[config.mk]
export PLATFORM = asap7
export DESIGN_NAME = mem_bus_arbiter
export DESIGN_NICKNAME = d
export VERILOG_FILES = /design/src/rtl/mem_bus_pkg.sv /design/src/rtl/mem_bus_arbiter_rr_picker.sv /design/src/rtl/mem_bus_arbiter.sv
export SDC_FILE = /design/constraint.sdc
export NUM_CORES = 1
export LEC_CHECK = 0
export ABC_CLOCK_PERIOD_IN_PS = 430
export BUFFER_PORTS_ARGS = -buffer_cell BUFx3_ASAP7_75t_R
export CORE_AREA = 1.2 1.2 44.9 45.1
export CORNER = BC
export DETAILED_ROUTE_END_ITERATION = 6
export DIE_AREA = 0 0 46.1 46.3
export HOLD_SLACK_MARGIN = 2.0
export PLACE_DENSITY = 0.47
export SETUP_SLACK_MARGIN = 40.0
export SLEW_MARGIN = 10
export SYNTH_ARGS = -nofsm -noshare
export SYNTH_HDL_FRONTEND = slang
export SYNTH_SLANG_ARGS = --single-unit
[constraint.sdc]
# times in ps, capacitances in fF
create_clock -name Clk -period 430 [get_ports Clk]
set_input_delay 21.5 -clock Clk [delete_from_list [all_inputs] [get_ports Clk]]
set_output_delay 21.5 -clock Clk [all_outputs]
set_load 5 [all_outputs]
[src/rtl/mem_bus_pkg.sv]
// Shared types and constants for the memory bus arbiter.
package mem_bus_pkg;

  typedef enum logic [1:0] {
    IDLE,
    GRANT,
    WAIT,
    DONE
  } arb_state_t;

  typedef logic [15:0]  bus_addr_t;
  typedef logic [255:0] bus_data_t;

  // Largest supported memory read latency; sizes the WAIT counter.
  localparam int unsigned RD_LAT_MAX = 3;

endpackage

[src/rtl/mem_bus_arbiter_rr_picker.sv]
// rr_picker: combinational round-robin winner selection.
// Build option ARB_FIXED_PRIO_EN: master 0 always wins when requesting and
// the rotating search covers masters 1..NUM_REQ-1 only.
module rr_picker #(
  parameter int unsigned NUM_REQ = 2,
  parameter int unsigned IDX_W   = 1
) (
  input  logic [NUM_REQ-1:0] req,
  input  logic [IDX_W-1:0]   pointer,
  output logic [NUM_REQ-1:0] winner,
  output logic [IDX_W-1:0]   winnerIdx
);

  logic [NUM_REQ-1:0] searchReq;
  logic               found;
  int unsigned        cand;

  // Search from the pointer upward, wrapping at NUM_REQ; first requester wins.
  always_comb begin
    winner    = '0;
    winnerIdx = '0;
    found     = 1'b0;
    searchReq = req;
    cand      = 0;
`ifdef ARB_FIXED_PRIO_EN
    if (req[0]) begin
      found     = 1'b1;
      winner[0] = 1'b1;
    end
    // Master 0 is handled above, so the rotation never lands on it.
    searchReq[0] = 1'b0;
`endif
    for (int unsigned i = 0; i < NUM_REQ; i++) begin
      cand = 32'(pointer) + i;
      if (cand >= NUM_REQ) begin
        cand = cand - NUM_REQ;
      end
      if (!found && searchReq[cand]) begin
        found        = 1'b1;
        winner[cand] = 1'b1;
        winnerIdx    = IDX_W'(cand);
      end
    end
  end

endmodule

[src/rtl/mem_bus_arbiter.sv]
// mem_bus_arbiter: round-robin sharing of the single memory bus between
// NUM_REQ masters, one complete read or write per grant.
// Build option ARB_FIXED_PRIO_EN gives master 0 absolute priority.
module mem_bus_arbiter
  import mem_bus_pkg::*;
#(
  parameter int unsigned NUM_REQ = 2,
  parameter int unsigned ADDR_W  = $bits(bus_addr_t),
  parameter int unsigned DATA_W  = $bits(bus_data_t),
  parameter int unsigned RD_LAT  = 1
) (
  input  logic                      Clk,
  input  logic                      nReset,
  input  logic [NUM_REQ-1:0]        req,
  input  logic [NUM_REQ-1:0]        req_wr,
  input  logic [NUM_REQ*ADDR_W-1:0] req_addr,
  input  logic [NUM_REQ*DATA_W-1:0] req_wdata,
  output logic [NUM_REQ-1:0]        gnt,
  output logic [NUM_REQ-1:0]        ack,
  output logic [DATA_W-1:0]         rdata,
  output logic [ADDR_W-1:0]         address,
  output logic                      nRead,
  output logic                      nWrite,
  output logic [DATA_W-1:0]         ExeDataOut,
  input  logic [DATA_W-1:0]         MemDataOut
);

  localparam int unsigned IDX_W = (NUM_REQ > 1) ? $clog2(NUM_REQ) : 1;
  localparam int unsigned CNT_W = $clog2(RD_LAT_MAX + 1);

  arb_state_t         state;
  arb_state_t         stateNext;
  logic [IDX_W-1:0]   rrPtr;
  logic [IDX_W-1:0]   grantIdx;
  logic [IDX_W-1:0]   pickIdx;
  logic [NUM_REQ-1:0] pickOneHot;
  logic               grantWr;
  logic [CNT_W-1:0]   waitCnt;
  logic               startTxn;
  logic               endStrobe;
  logic               captureRd;
  logic               finishTxn;
  logic [ADDR_W-1:0]  addrArr  [NUM_REQ];
  logic [DATA_W-1:0]  wdataArr [NUM_REQ];

  rr_picker #(
    .NUM_REQ (NUM_REQ),
    .IDX_W   (IDX_W)
  ) uPicker (
    .req       (req),
    .pointer   (rrPtr),
    .winner    (pickOneHot),
    .winnerIdx (pickIdx)
  );

  // Unpack the per-master address and write-data buses.
  always_comb begin
    for (int unsigned i = 0; i < NUM_REQ; i++) begin
      addrArr[i]  = req_addr[i*ADDR_W +: ADDR_W];
      wdataArr[i] = req_wdata[i*DATA_W +: DATA_W];
    end
  end

  // State register.
  always_ff @(posedge Clk or negedge nReset) begin
    if (!nReset) begin
      state <= IDLE;
    end else begin
      state <= stateNext;
    end
  end

  // Next-state and per-state control strobes.
  always_comb begin
    stateNext = state;
    startTxn  = 1'b0;
    endStrobe = 1'b0;
    captureRd = 1'b0;
    finishTxn = 1'b0;
    case (state)
      IDLE: begin
        if (|req) begin
          startTxn  = 1'b1;
          stateNext = GRANT;
        end
      end
      GRANT: begin
        endStrobe = 1'b1;
        stateNext = grantWr ? DONE : WAIT;
      end
      WAIT: begin
        if (waitCnt == CNT_W'(RD_LAT - 1)) begin
          captureRd = 1'b1;
          stateNext = DONE;
        end
      end
      DONE: begin
        finishTxn = 1'b1;
        stateNext = IDLE;
      end
      default: stateNext = IDLE;
    endcase
  end

  // Registered bus outputs: the grant, address and strobe are loaded on the
  // edge leaving IDLE so they are visible for the whole GRANT cycle.
  always_ff @(posedge Clk or negedge nReset) begin
    if (!nReset) begin
      gnt        <= '0;
      ack        <= '0;
      rdata      <= '0;
      address    <= '0;
      nRead      <= 1'b1;
      nWrite     <= 1'b1;
      ExeDataOut <= '0;
      rrPtr      <= '0;
      grantIdx   <= '0;
      grantWr    <= 1'b0;
      waitCnt    <= '0;
    end else begin
      ack <= '0;
      if (startTxn) begin
        gnt        <= pickOneHot;
        grantIdx   <= pickIdx;
        grantWr    <= req_wr[pickIdx];
        address    <= addrArr[pickIdx];
        ExeDataOut <= wdataArr[pickIdx];
        nWrite     <= !req_wr[pickIdx];
        nRead      <= req_wr[pickIdx];
      end
      if (endStrobe) begin
        nRead   <= 1'b1;
        nWrite  <= 1'b1;
        waitCnt <= '0;
      end
      if (state == WAIT) begin
        waitCnt <= waitCnt + 1'b1;
      end
      if (captureRd) begin
        rdata <= MemDataOut;
      end
      if (finishTxn) begin
        ack   <= gnt;
        gnt   <= '0;
        rrPtr <= (grantIdx == IDX_W'(NUM_REQ - 1)) ? '0 : grantIdx + 1'b1;
      end
    end
  end

endmodule

Word level (Yosys, flattened, before mapping)
Cells that the tools add are included.
{ "word_totals": {"reg_bits": 541, "word_cells": 87} }
{ "op_classes": {"add_sub_neg": 5, "magnitude_cmp": 8, "n_eq_ne": 5, "mux": 43, "bitwise": 2, "reduce_logical": 12} }
{ "ops": {"columns": ["operator", "n"], "rows": [
  ["$mux W256", 3],
  ["$ge A32 B1 Y1 const B", 2],
  ["$lt A32 B2 Y1 const B", 2],
  ["$mux W32", 2],
  ["$mux W16", 3],
  ["$ge A32 B2 Y1 const B", 1],
  ["$sub A32 B2 Y32 const B", 1],
  ["$mux W1", 23],
  ["$mux W2", 9],
  ["$pmux W2 S4", 1],
  ["$reduce_bool A2 Y1", 3],
  ["$eq A2 B2 Y1 const B", 2],
  ["$logic_not A2 Y1", 2],
  ["$ne A2 B2 Y1 const B", 2],
  ["$logic_and A1 B1 Y1", 3],
  ["$sub A1 B2 Y3 const B", 1],
  ["$add A1 B1 Y2 const B", 1],
  ["$add A2 B1 Y2 const B", 1],
  ["$demux W1 S1", 2],
  ["$eq A2 B1 Y1 const B", 1],
  ["$ge A1 B2 Y1 const B", 1],
  ["$ge A2 B2 Y1 const B", 1],
  ["$logic_not A1 Y1", 2],
  ["$lt A1 B2 Y1 const B", 1],
  ["other kinds (5)", 5]
]} }

Logic depth before layout (Yosys ltp)
Gate-level depths: netlist of run 1.
{ "depth": {"ltp_word": 13, "ltp_mapped": 8, "depth_no_buf": 4} }

Hierarchy
A second synthesis of run 1 with hierarchy kept.
{ "hier_totals": {"cells_unflattened": 2899, "area_unflattened_um2": 392.144} }
{ "by_module_without_submodules": {"columns": ["mod", "instances", "cells_each", "area_per_inst_um2", "seq_area_each_um2"], "rows": [
  ["mem_bus_arbiter", 1, 2895, 391.794, 205.082],
  ["rr_picker", 1, 4, 0.350, 0.000]
]} }

Worst setup path after synthesis of run 1
No wires, ideal clock.
{ "synth_timing": {"path_type": "flip-flop to flip-flop", "startpoint": "register state[1]", "endpoint": "register rdata[0]", "setup_ps": 14.8, "t_arrival_ps": 162.9, "t_required_ps": 415.2, "path_slack_ps": 252.3, "path_stages_with_launch": 7, "n_path_buf": 2, "period_less_slack_ps": 177.7, "path_cell_list": "DFFASRHQNx1 -> INVx1 -> AND4x2 -> BUFx3 -> BUFx3 -> AND2x2 -> AO21x1"} }
{ "synth_between": {"elab_chain_cells": 2} }
{ "synth_lines": {"columns": ["item", "line", "text"], "rows": [
  ["from (decl)", "mem_bus_arbiter.sv:31", "arb_state_t state;"],
  ["from (signal assigned)", "mem_bus_arbiter.sv:69", "state <= stateNext;"],
  ["$eq A2 B2 Y1", "mem_bus_arbiter.sv:80", "case (state)"],
  ["$mux W1", "mem_bus_arbiter.sv:80", null],
  ["to (signal assigned)", "mem_bus_arbiter.sv:140", "rdata <= MemDataOut;"],
  ["to (decl)", "mem_bus_arbiter.sv:20", "output logic [DATA_W-1:0] rdata,"]
]} }
No other way between the ends.
A chain may end at the register's enable or synchronous reset.

Final worst setup path of run 1
{ "layout_timing": {"startpoint": "register state[1]", "endpoint": "register rdata[77]"} }
Same word-level chain as after synthesis.

==> summary.md, run 1 <==
| Metric | Value |
|---|---|
| Cell internal pwr | `0.00897 W` |
| Clk pin slew, worst setup/hold paths | `14 ps` |
| Root Driver | `BUFx16f` |
| P&R area growth vs syn | `77.0%` |
| Vias | `44.0k` |
| CP max FO | `46` |
| Final non-filler cell total | `7,153` |
| Fin worst setup slack | `96.0 ps` |
| Nets | `7,529` |
| Comb power frac | `0.606` |
| Switch Pwr | `0.00573 W` |
| Fillcell total | `9,747` |
| GPL Wtd Cong | `0.673` |
| Post-DP HPWL | `14.8 mm` |
| Die Ht | `46.3 um` |
| Vias/cell | `6.15` |
| Worst-Skew Late Latency | `68 ps` |
| Crit path from | `state[1]` |
| Reg2reg path depth | `7` |
| Wirelength per Cell | `2.69 um` |
| Peak VDD IR | `10,300 uV` |
| Fmax | `2990 MHz` |
| Clock share of power | `0.133` |
| I/O pins | `1,340` |
| Worst-margin pin slew | `217 ps` |
| Die Area | `2130 um2` |
| Seq/Total Area, Yosys | `0.516` |
| Clock Sinks | `541` |
| Width of the chip | `46.1 um` |
| Antenna Nets Post-Route | `0` |
| Flop pwr share | `0.261` |
| Finished Cell Area | `703 um2` |
| FP Rows | `162` |
| Gate Count Post-Synth | `2,929` |
| Outcome | `complete, no violations` |
| Sw Ratio | `0.390` |
| Worst rel slew slack | `0.323` |
| Final Hold Viols | `0` |
| CP endpoint kind | `flop` |
| Worst Path Required | `483 ps` |
| Mapped Area | `397 um2` |
| Setup violators final | `0` |
| Htree depth | `2` |
| Vias in the first global route | `35.7k` |
| Setup TNS | `0 ps` |
| Global-route wire length before repair | `25.3 mm` |
| Hold/Removal Path Class | `in -> reg` |
| TritonCTS Buffers | `34` |
| Period utilization | `0.777` |
| Initial core utilization | `0.208` |
| Placed cell areas | `538 um2` |
| Overflow after GRT | `0` |
| Antenna Cells | `0` |
| Unrepaired setup endpoints after global routing | `no` |
| TritonCTS clock tree | `done` |
| FF-to-FF setup slack | `96 ps` |
| DRT iter0 DRCs | `775` |
| Clock Tree Buf Depth | `3` |
| Distinct cells, synth | `27` |
| Placed cell count | `5,086` |
| TritonRoute pass-1 iters | `4` |
| Yosys reg bits | `541` |
| Worst setup path endpoint | `rdata[77]` |
| Startpoint types | `flop` |
| Leak | `391 nW` |
| WHS | `2.80 ps` |
| Worst hold path cell count | `4` |
| FF-to-FF End | `rdata[77]` |
| Share of layout cells above drive strength 1 | `0.598` |
| Residual DRC | `0` |
| Max Cap Viol | `0` |
| Core area | `1910 um2` |
| Fin Clk Skew | `6.15 ps` |
| Synth Area per Inst | `0.136 um2` |
| Port Buffer Count | `1,339` |
| Reg2reg start | `state[1]` |
| Routed Wire Length | `19.2 mm` |
| Power per cell area | `20,900 nW/um2` |
| Slew Viols, Final | `0` |
| Worst slack at placement | `141 ps` |
| Synthesis warning total | `1` |
| Min Tclk post-route | `334 ps` |
| Crit path DAT | `387 ps` |
| Total Routing Usage GR | `0.101` |
| Largest net degree at the start of global routing | `79` |
| Crit Path Class | `reg -> reg` |
[Yosys cell counts]
| cell type | instances | area share |
|---|---|---|
| DFFASRHQNx1 | 541 | 0.52 |
| BUFx2 | 143 | 0.026 |
| BUFx12f | 22 | 0.015 |
| OA211x2 | 2 | 0.00059 |
| BUFx6f | 6 | 0.0022 |
| AOI21x1 | 1 | 0.00029 |
| AO221x1 | 1 | 0.00037 |
| AND4x2 | 1 | 0.00029 |
| OAI21x1 | 1 | 0.00029 |
| AO32x1 | 2 | 0.00059 |
| TIEHIx1 | 1 | 0.00011 |
| XNOR2x2 | 1 | 0.00040 |
| AO21x1 | 534 | 0.12 |
| BUFx4f | 2 | 0.00059 |
| AND2x2 | 256 | 0.056 |
| NAND2x1 | 275 | 0.061 |
| BUFx3 | 37 | 0.0082 |
| INVx1 | 541 | 0.060 |
| OR2x2 | 3 | 0.00066 |
| NOR2x1 | 2 | 0.00044 |
| AND2x4 | 1 | 0.00037 |
| XOR2x2 | 1 | 0.00040 |
| OAI22x1 | 1 | 0.00037 |
| OA21x2 | 276 | 0.071 |
| AOI211x1 | 1 | 0.00044 |
| AND3x1 | 276 | 0.061 |
| OR4x1 | 1 | 0.00026 |
[layer usage]
layer	up-vias	share of wire	routed length [um]	track usage
M2	23600	0.36	6830	0.222
M5	10	0.081	1550	0.0582
M4	928	0.15	2940	0.0628
M1	16200	-	-	-
M3	3208	0.41	7890	0.163
M7	-	0	0	0
M6	4	0.00062	12	0.000638
[how the worst min path moves through the flow]
stage | startpoint | endpoint | slack, ps
floorplan | nReset | nRead | -4
global placement | nReset | ExeDataOut[115] | 28
detailed placement | nReset | ExeDataOut[115] | 28
CTS | MemDataOut[139] | rdata[139] | -39
global route | req_wdata[482] | ExeDataOut[226] | 1
finish | req_wdata[482] | ExeDataOut[226] | 3
[logic make-up after synthesis]
group,count (synthesis),synth area share
compound gates,819,0.192
flops,541,0.516
simple gates,815,0.180
buf+inv,751,0.111
xor+xnor,2,0.000808
other cells,1,0.000110
[worst max-delay path, cell delays in order, from the launching register on]
cell and delay (ps):
DFFASRHQNx1 66, INVx1 31, AND4x2 76, BUFx3 45, AND2x2 25, BUFx2 13
AO21x1 10, BUFx2 13
[placed cells by master, fill, tap and decap left out, types with 256 or more instances in the layout]
cell type	n
AO21x1	533
BUFx2	2011
DFFASRHQNx1	541
OA21x2	276
TIEHIx1	541
NAND2x1	274
AND2x2	256
BUFx3	1395
INVx1	541
AND3x1	276
[power by group through the flow]
stage          clock, W  sequential, W  combinational, W
6_report        0.00195        0.00384           0.00890
3_5_place_dp          0        0.00387           0.00727
3_3_place_gp          0        0.00387           0.00726
2_1_floorplan         0        0.00380           0.00516
5_1_grt         0.00204        0.00388           0.00925
4_1_cts         0.00198        0.00383           0.00824
[cell type report]
cell class                      instances  area (um2)  area share
Tie cell                              541        23.7      0.0337
Clock inverter                          9        1.06     0.00151
Inverter                              541        23.7      0.0337
Clock buffer                           51        17.1      0.0244
Multi-Input combinational cell       1636         148       0.210
Tap cell                              406        11.8      0.0168
Timing Repair Buffer                 3428         273       0.388
Sequential cell                       541         205       0.292
[registers in the layout, indices dropped and copies added, names as in the netlist]
name and flops:
ack 2, nRead 1, grantIdx 1, ExeDataOut 256
gnt 2, address 16, waitCnt 2, nWrite 1
rrPtr 1, grantWr 1, state 2, rdata 256
[metrics by stage]
stage | utilization | total power (W)
2_1_floorplan | - | 0.00896
3_3_place_gp | 0.282 | 0.0111
3_5_place_dp | 0.282 | 0.0111
4_1_cts | 0.331 | 0.0141
5_1_grt | 0.368 | 0.0152
6_report | 0.368 | 0.0147
[repair_timing]
item | 4_1_cts | 5_1_grt
setup buffers | 0 | 0
hold buffers | 1033 | 973
hold endpoints to repair | 682 | 290
No activity file was read; power rests on OpenSTA's default activity.
==> run 2: changes to the inputs <==
ABC_CLOCK_PERIOD_IN_PS = 330   (was 430)
CORE_AREA = 1.2 1.2 44 44.2   (was 1.2 1.2 44.9 45.1)
DIE_AREA = 0 0 45.2 45.4   (was 0 0 46.1 46.3)
PLACE_DENSITY = 0.48   (was 0.47)
clock period = 330 ps   (was 430 ps; I/O delays follow)
==> run 2 against run 1 <==
  * Register-to-register slack got worse by 39 ps
  * Global-route usage increased by 0.67 points
  * Sequential power increased by 30%
  * Clock power increased by 30%
  * Count of clock-buffer cells in the layout decreased by 6
  * Flip-flop and latch count unchanged
==> summary.md, run 2 (synthesis results as in run 1) <==
| Metric | Value |
|---|---|
| Width of the chip | `45.2 um` |
| Setup violators final | `0` |
| Largest net degree at the start of global routing | `85` |
| Startpoint types | `flop` |
| GPL Wtd Cong | `0.676` |
| TritonCTS Buffers | `34` |
| Worst Path Required | `395 ps` |
| CP max FO | `31` |
| Final Hold Viols | `0` |
| Flop pwr share | `0.255` |
| Worst-margin pin slew | `214 ps` |
| Clock Sinks | `541` |
| Root Driver | `BUFx16f` |
| Die Ht | `45.4 um` |
| M2 wire length | `6.92 mm` |
| Period utilization | `0.828` |
| Nets | `7,758` |
| Port Buffer Count | `1,339` |
| Setup TNS | `0 ps` |
| Global-route wire length before repair | `25.9 mm` |
| Antenna Nets Post-Route | `0` |
| Min Tclk post-route | `273 ps` |
| Overflow after GRT | `0` |
| Initial core utilization | `0.218` |
| WL M4 | `2.93 mm` |
| I/O pins | `1,340` |
| TritonCTS clock tree | `done` |
| Fin Clk Skew | `7.32 ps` |
| Leak | `403 nW` |
| Comb power frac | `0.615` |
| Max Cap Viol | `0` |
| Vias/cell | `6.12` |
| Cell internal pwr | `0.0120 W` |
| Die Area | `2050 um2` |
| FF-to-FF setup slack | `57 ps` |
| Clk pin slew, worst setup/hold paths | `14 ps` |
| Peak VDD IR | `10,200 uV` |
| Worst-Skew Late Latency | `68 ps` |
| FP Rows | `158` |
| WL M3 | `8.20 mm` |
| Crit Path Class | `reg -> reg` |
| Sw Ratio | `0.389` |
| Total Routing Usage GR | `0.107` |
| Htree depth | `2` |
| Slew Viols, Final | `0` |
| Vias in the first global route | `36.2k` |
| Crit path DAT | `338 ps` |
| Residual DRC | `0` |
| Unrepaired setup endpoints after global routing | `no` |
| Fmax | `3660 MHz` |
| DRT iter0 DRCs | `796` |
| Clock share of power | `0.130` |
| Worst rel slew slack | `0.331` |
| Vias | `45.1k` |
| Total power | `0.0196 W` |
| Biggest registers after layout | `ExeDataOut (256), rdata (256), address (16)` |
| Post-DP HPWL | `15.2 mm` |
| Antenna Cells | `0` |
| Outcome | `complete, no violations` |
| Routed Wire Length | `19.8 mm` |
| Switch Pwr | `0.00763 W` |
| Commonest non-fill, non-tap cell in the layout | `BUFx2` |
| Most frequent cells in the layout | `2,230 x BUFx2, 1,393 x BUFx3, 541 x DFFASRHQNx1, 541 x TIEHIx1, 541 x INVx1` |
| TritonRoute pass-1 iters | `4` |
| CP endpoint kind | `flop` |
| Hold/Removal Path Class | `in -> reg` |
| Wirelength per Cell | `2.69 um` |
| Share of layout cells above drive strength 1 | `0.611` |
| Core area | `1820 um2` |
| P&R area growth vs syn | `81.4%` |
| Clock Tree Buf Depth | `3` |
| Power per cell area | `27,200 nW/um2` |
==> run 2: cell count changes in the layout (fill, tap and decap cells not counted), sizes merged <==
cell / before / now
CKINVDC: 1 / 4
INV: 549 / 554
BUF: 3479 / 3702
==> run 2: metrics by stage <==
stage | setup WS, ps | hold WS, ps | instances | instance area, um2 | utilization
after floorplan | 152 | -9.29 | 3469 | 421 | -
after global placement | 66.7 | 20.7 | 5078 | 538 | 0.295
after detailed placement | 66.2 | 23.4 | 5078 | 538 | 0.295
after CTS | 51.4 | -44.3 | 6170 | 632 | 0.347
after global routing | 45.5 | -0.880 | 7374 | 721 | 0.395
final | 56.7 | 4.84 | 7374 | 721 | 0.395
==> run 2: path summary, 6_finish.rpt <==
kind / depth (start not counted) / endpoint / startpoint
max: 6 / rdata[130] / state[0]
min: 5 / ExeDataOut[125] / req_wdata[381]
max reg2reg: 6 / rdata[130] / state[0]
min reg2reg: 1 / ack[0] / gnt[0]
max in group asynchronous: 9 / rdata[57] / nReset
min in group asynchronous: 6 / rdata[91] / nReset
==> run 2: repair_timing <==
| action | CTS | global route |
|---|---|---|
| hold endpoints to repair | 813 | 310 |
| setup buffers | 0 | 5 |
| endpoints found under the setup margin | 0 | 128 |
| hold buffers | 1030 | 1198 |
==> run 2: power groups by stage <==
stage	clock (W)	sequential, W	combinational, W
after global routing	0.00265	0.00505	0.0125
after global placement	0	0.00505	0.00950
after CTS	0.00258	0.00500	0.0108
final	0.00254	0.00500	0.0121
after detailed placement	0	0.00504	0.00952
after floorplan	0	0.00495	0.00673
==> run 2: worst max-delay path, cell delays in order, from the launching register on <==
cell and delay, ps:
DFFASRHQNx1 65, INVx1 21, OR4x2 76, BUFx6f 36, OR2x2 25, BUFx2 13, OA21x2 12
==> run 2: final cells by class <==
| type | instances | area, um2 |
|---|---|---|
| fill | 9573 | 1100 |
| timing repair buffer | 3657 | 290 |
| sequential | 541 | 205 |
| multi-input combinational | 1636 | 148 |
| inverter | 541 | 23.7 |
| tie | 541 | 23.7 |
| clock buffer | 45 | 16.3 |
| tap | 396 | 11.5 |
| clock inverter | 17 | 2.51 |
==> run 2: layer usage <==
metal,track usage,up-vias,part of all wire
M1,-,16700,-
M2,0.227,24000,0.35
M3,0.174,3385,0.41
M4,0.0674,977,0.15
M5,0.0680,12,0.088
M6,0.00622,10,0.00086
M7,0,-,0.000050
==> run 3: changes to the inputs <==
ABC_CLOCK_PERIOD_IN_PS = 230   (was 330)
CORE_AREA = 1.2 1.2 45 45.2   (was 1.2 1.2 44 44.2)
DIE_AREA = 0 0 46.2 46.4   (was 0 0 45.2 45.4)
clock period = 230 ps   (was 330 ps; I/O delays follow)
==> run 3 against run 2 <==
  * The flow now finishes with violations (negative hold slack)
  * Via count grew 8.0%
  * Clock power increased by 43%
  * Clock skew increased by 0.50 ps
  * Setup slack worse by 46 ps
  * Sequential power rose by 45%
  * Sequential share of layout area is 1.8 points lower
  * Fmax up 24%
  * Cell area grew 6.9%
  * Non-clock buffer count grew 265
  * Die area up 4.5%
  * Worst hold slack worse by 12 ps
  * Register-to-register slack lost 46 ps
  * Critical path type unchanged
  * Largest power group unchanged
  * Highest routed layer unchanged
==> summary.md, run 3 (synthesis results as in run 1) <==
| Metric | Value |
|---|---|
| Clk pin slew, worst setup/hold paths | `16 ps` |
| Cell internal pwr | `0.0168 W` |
| Sw Ratio | `0.397` |
| Vias | `48.7k` |
| Worst rel slew slack | `0.369` |
| Grt M2 use | `0.229` |
| Unrepaired setup endpoints after global routing | `yes` |
| Placed cell count | `5,142` |
| Most frequent cells in the layout | `2,327 x BUFx2, 1,420 x BUFx3, 541 x DFFASRHQNx1, 541 x TIEHIx1, 539 x INVx1` |
| Root Driver | `BUFx16f` |
| Worst Hold Endpoint | `ExeDataOut[72]` |
| Global-route wire length before repair | `26.0 mm` |
| Reg2reg start | `state[1]` |
| Die Ht | `46.4 um` |
| WP buf/inv | `5` |
| Largest stage delay, worst path | `49 ps` |
| Largest net degree at the start of global routing | `66` |
| TritonRoute pass-1 iters | `4` |
| Peak VDD IR | `13,200 uV` |
| TritonCTS clock tree | `done` |
| Min Tclk post-route | `220 ps` |
| Failing checks | `negative hold slack` |
| Flop pwr share | `0.261` |
| CP max FO | `23` |
| P&R area growth vs syn | `94.0%` |
| Switch Pwr | `0.0111 W` |
| Top Usage Layer GRT | `M2` |
| Routed Wire Length | `21.5 mm` |
| Worst-margin pin slew | `202 ps` |
| Power per cell area | `36,100 nW/um2` |
| FF-to-FF setup slack | `10 ps` |
| Comb power frac | `0.609` |
| Fillcell total | `8,922` |
| Core area | `1910 um2` |
| Fmax | `4560 MHz` |
| Hold/Removal Path Class | `in -> reg` |
| FF-to-FF End | `rdata[86]` |
| Commonest non-fill, non-tap cell in the layout | `BUFx2` |
| TritonCTS Buffers | `34` |
| DRT iter0 DRCs | `982` |
| Final Hold Viols | `130` |
| Critical path's most frequent cell | `BUFx3` |
| Port Buffer Count | `1,339` |
| GRT M3 Usage | `0.177` |
| Final non-filler cell total | `7,646` |
| Vias/cell | `6.37` |
| Worst-Skew Late Latency | `70 ps` |
| CP top delay family | `buffers and inverters` |
| GPL Wtd Cong | `0.663` |
| Residual DRC | `0` |
| Post-DP HPWL | `15.3 mm` |
| I/O pins | `1,340` |
| Crit Path Class | `reg -> reg` |
| Startpoint types | `flop` |
| Fin Clk Skew | `7.82 ps` |
| Reg2reg path depth | `8` |
| Multi-input logic area | `157 um2` |
| CP cell instances | `BUFx3, INVx2, AND4x2, BUFx6f, BUFx3, BUFx12f, AND2x2, AO21x1` |
| Clock share of power | `0.130` |
| Max Cap Viol | `0` |
| Outcome | `finished with violations` |
| Leak | `461 nW` |
| Die Area | `2140 um2` |
| Slew Viols, Final | `0` |
| Biggest registers after layout | `ExeDataOut (256), rdata (256), address (16)` |
| Antenna Nets Post-Route | `0` |
| Grt M4 use | `0.0574` |
| Worst Path Required | `281 ps` |
| Wirelength per Cell | `2.81 um` |
| Worst hold path cell count | `5` |
| Overflow after GRT | `0` |
| FF+latch area | `205 um2` |
| Total power | `0.0278 W` |
| Period utilization | `0.955` |
| Vias in the first global route | `36.5k` |
| Share of layout cells above drive strength 1 | `0.636` |
| Clock Sinks | `541` |
| Clock Tree Buf Depth | `3` |
| Initial core utilization | `0.208` |
| FP Rows | `162` |
| Nets | `8,023` |
| WHS | `-6.89 ps` |
| Antenna Cells | `0` |
| Setup violators final | `0` |
| Crit path DAT | `271 ps` |
| CP endpoint kind | `flop` |
| Min-Delay Startpoint | `req_wdata[72]` |
| Htree depth | `2` |
| Total Routing Usage GR | `0.103` |
| Slowest-stage cell, CP | `DFFASRHQNx1` |
| Width of the chip | `46.2 um` |
## run 3: worst max path at each step
| stage | from | end | slack [ps] | cells after the start |
|---|---|---|---|---|
| CTS | state[1] | ExeDataOut[142] | 21 | 8 |
| finish | state[1] | rdata[86] | 10 | 8 |
| detailed placement | state[0] | nWrite | -2 | 6 |
| floorplan | state[1] | rdata[0] | 52 | 6 |
| global route | state[1] | rdata[25] | 5 | 9 |
| global placement | state[0] | nWrite | -2 | 6 |
## run 3: power groups by stage
| stage | Sequential [W] | Clock [W] | Combinational, W |
|---|---|---|---|
| after floorplan | 0.00710 | 0 | 0.00965 |
| after global placement | 0.00725 | 0 | 0.0140 |
| after detailed placement | 0.00724 | 0 | 0.0140 |
| after CTS | 0.00719 | 0.00366 | 0.0148 |
| after global routing | 0.00733 | 0.00376 | 0.0175 |
| final | 0.00725 | 0.00362 | 0.0169 |
## run 3: layer usage
| metal | wire, um | part of all wire |
|---|---|---|
| M5 | 1390 | 0.065 |
| M7 | 4 | 0.00019 |
| M2 | 7650 | 0.36 |
| M3 | 9500 | 0.44 |
| M6 | 4 | 0.00019 |
| M4 | 2980 | 0.14 |
## run 3: timing repair
action                                   CTS  global route
hold endpoints to repair                 933           535
hold buffers                            1046          1275
endpoints found under the setup margin   531           531
cloned                                     9            58
resized for setup                         71           292
pin swaps                                  8            85
setup buffers                             12            45
## run 3: stage by stage
step | area (um2) | setup TNS, ps | setup WS [ps] | hold WS, ps | util
after floorplan | 421 | 0 | 52.3 | -14.3 | -
after global placement | 547 | -2.37 | -2.37 | 21.8 | 0.286
after detailed placement | 547 | -1.70 | -1.70 | 22.6 | 0.286
after CTS | 648 | 0 | 21.2 | -41.7 | 0.339
after global routing | 770 | 0 | 5.36 | -12.6 | 0.403
final | 770 | 0 | 10.5 | -6.89 | 0.403
## run 3: final cells by class
| class | instances | share of cell area |
|---|---|---|
| Sequential cell | 541 | 0.266 |
| Multi-Input combinational cell | 1636 | 0.204 |
| Tap cell | 406 | 0.0154 |
| Clock inverter | 9 | 0.00165 |
| Timing Repair Buffer | 3922 | 0.430 |
| Inverter | 541 | 0.0308 |
| Tie cell | 541 | 0.0307 |
| Clock buffer | 50 | 0.0220 |
## run 3: worst register-to-register path: stages, from the launching register on
cell and delay (ps):
DFFASRHQNx1 49, BUFx3 19, INVx2 6, AND4x2 28, BUFx6f 17, BUFx3 24
BUFx12f 17, AND2x2 31, AO21x1 11
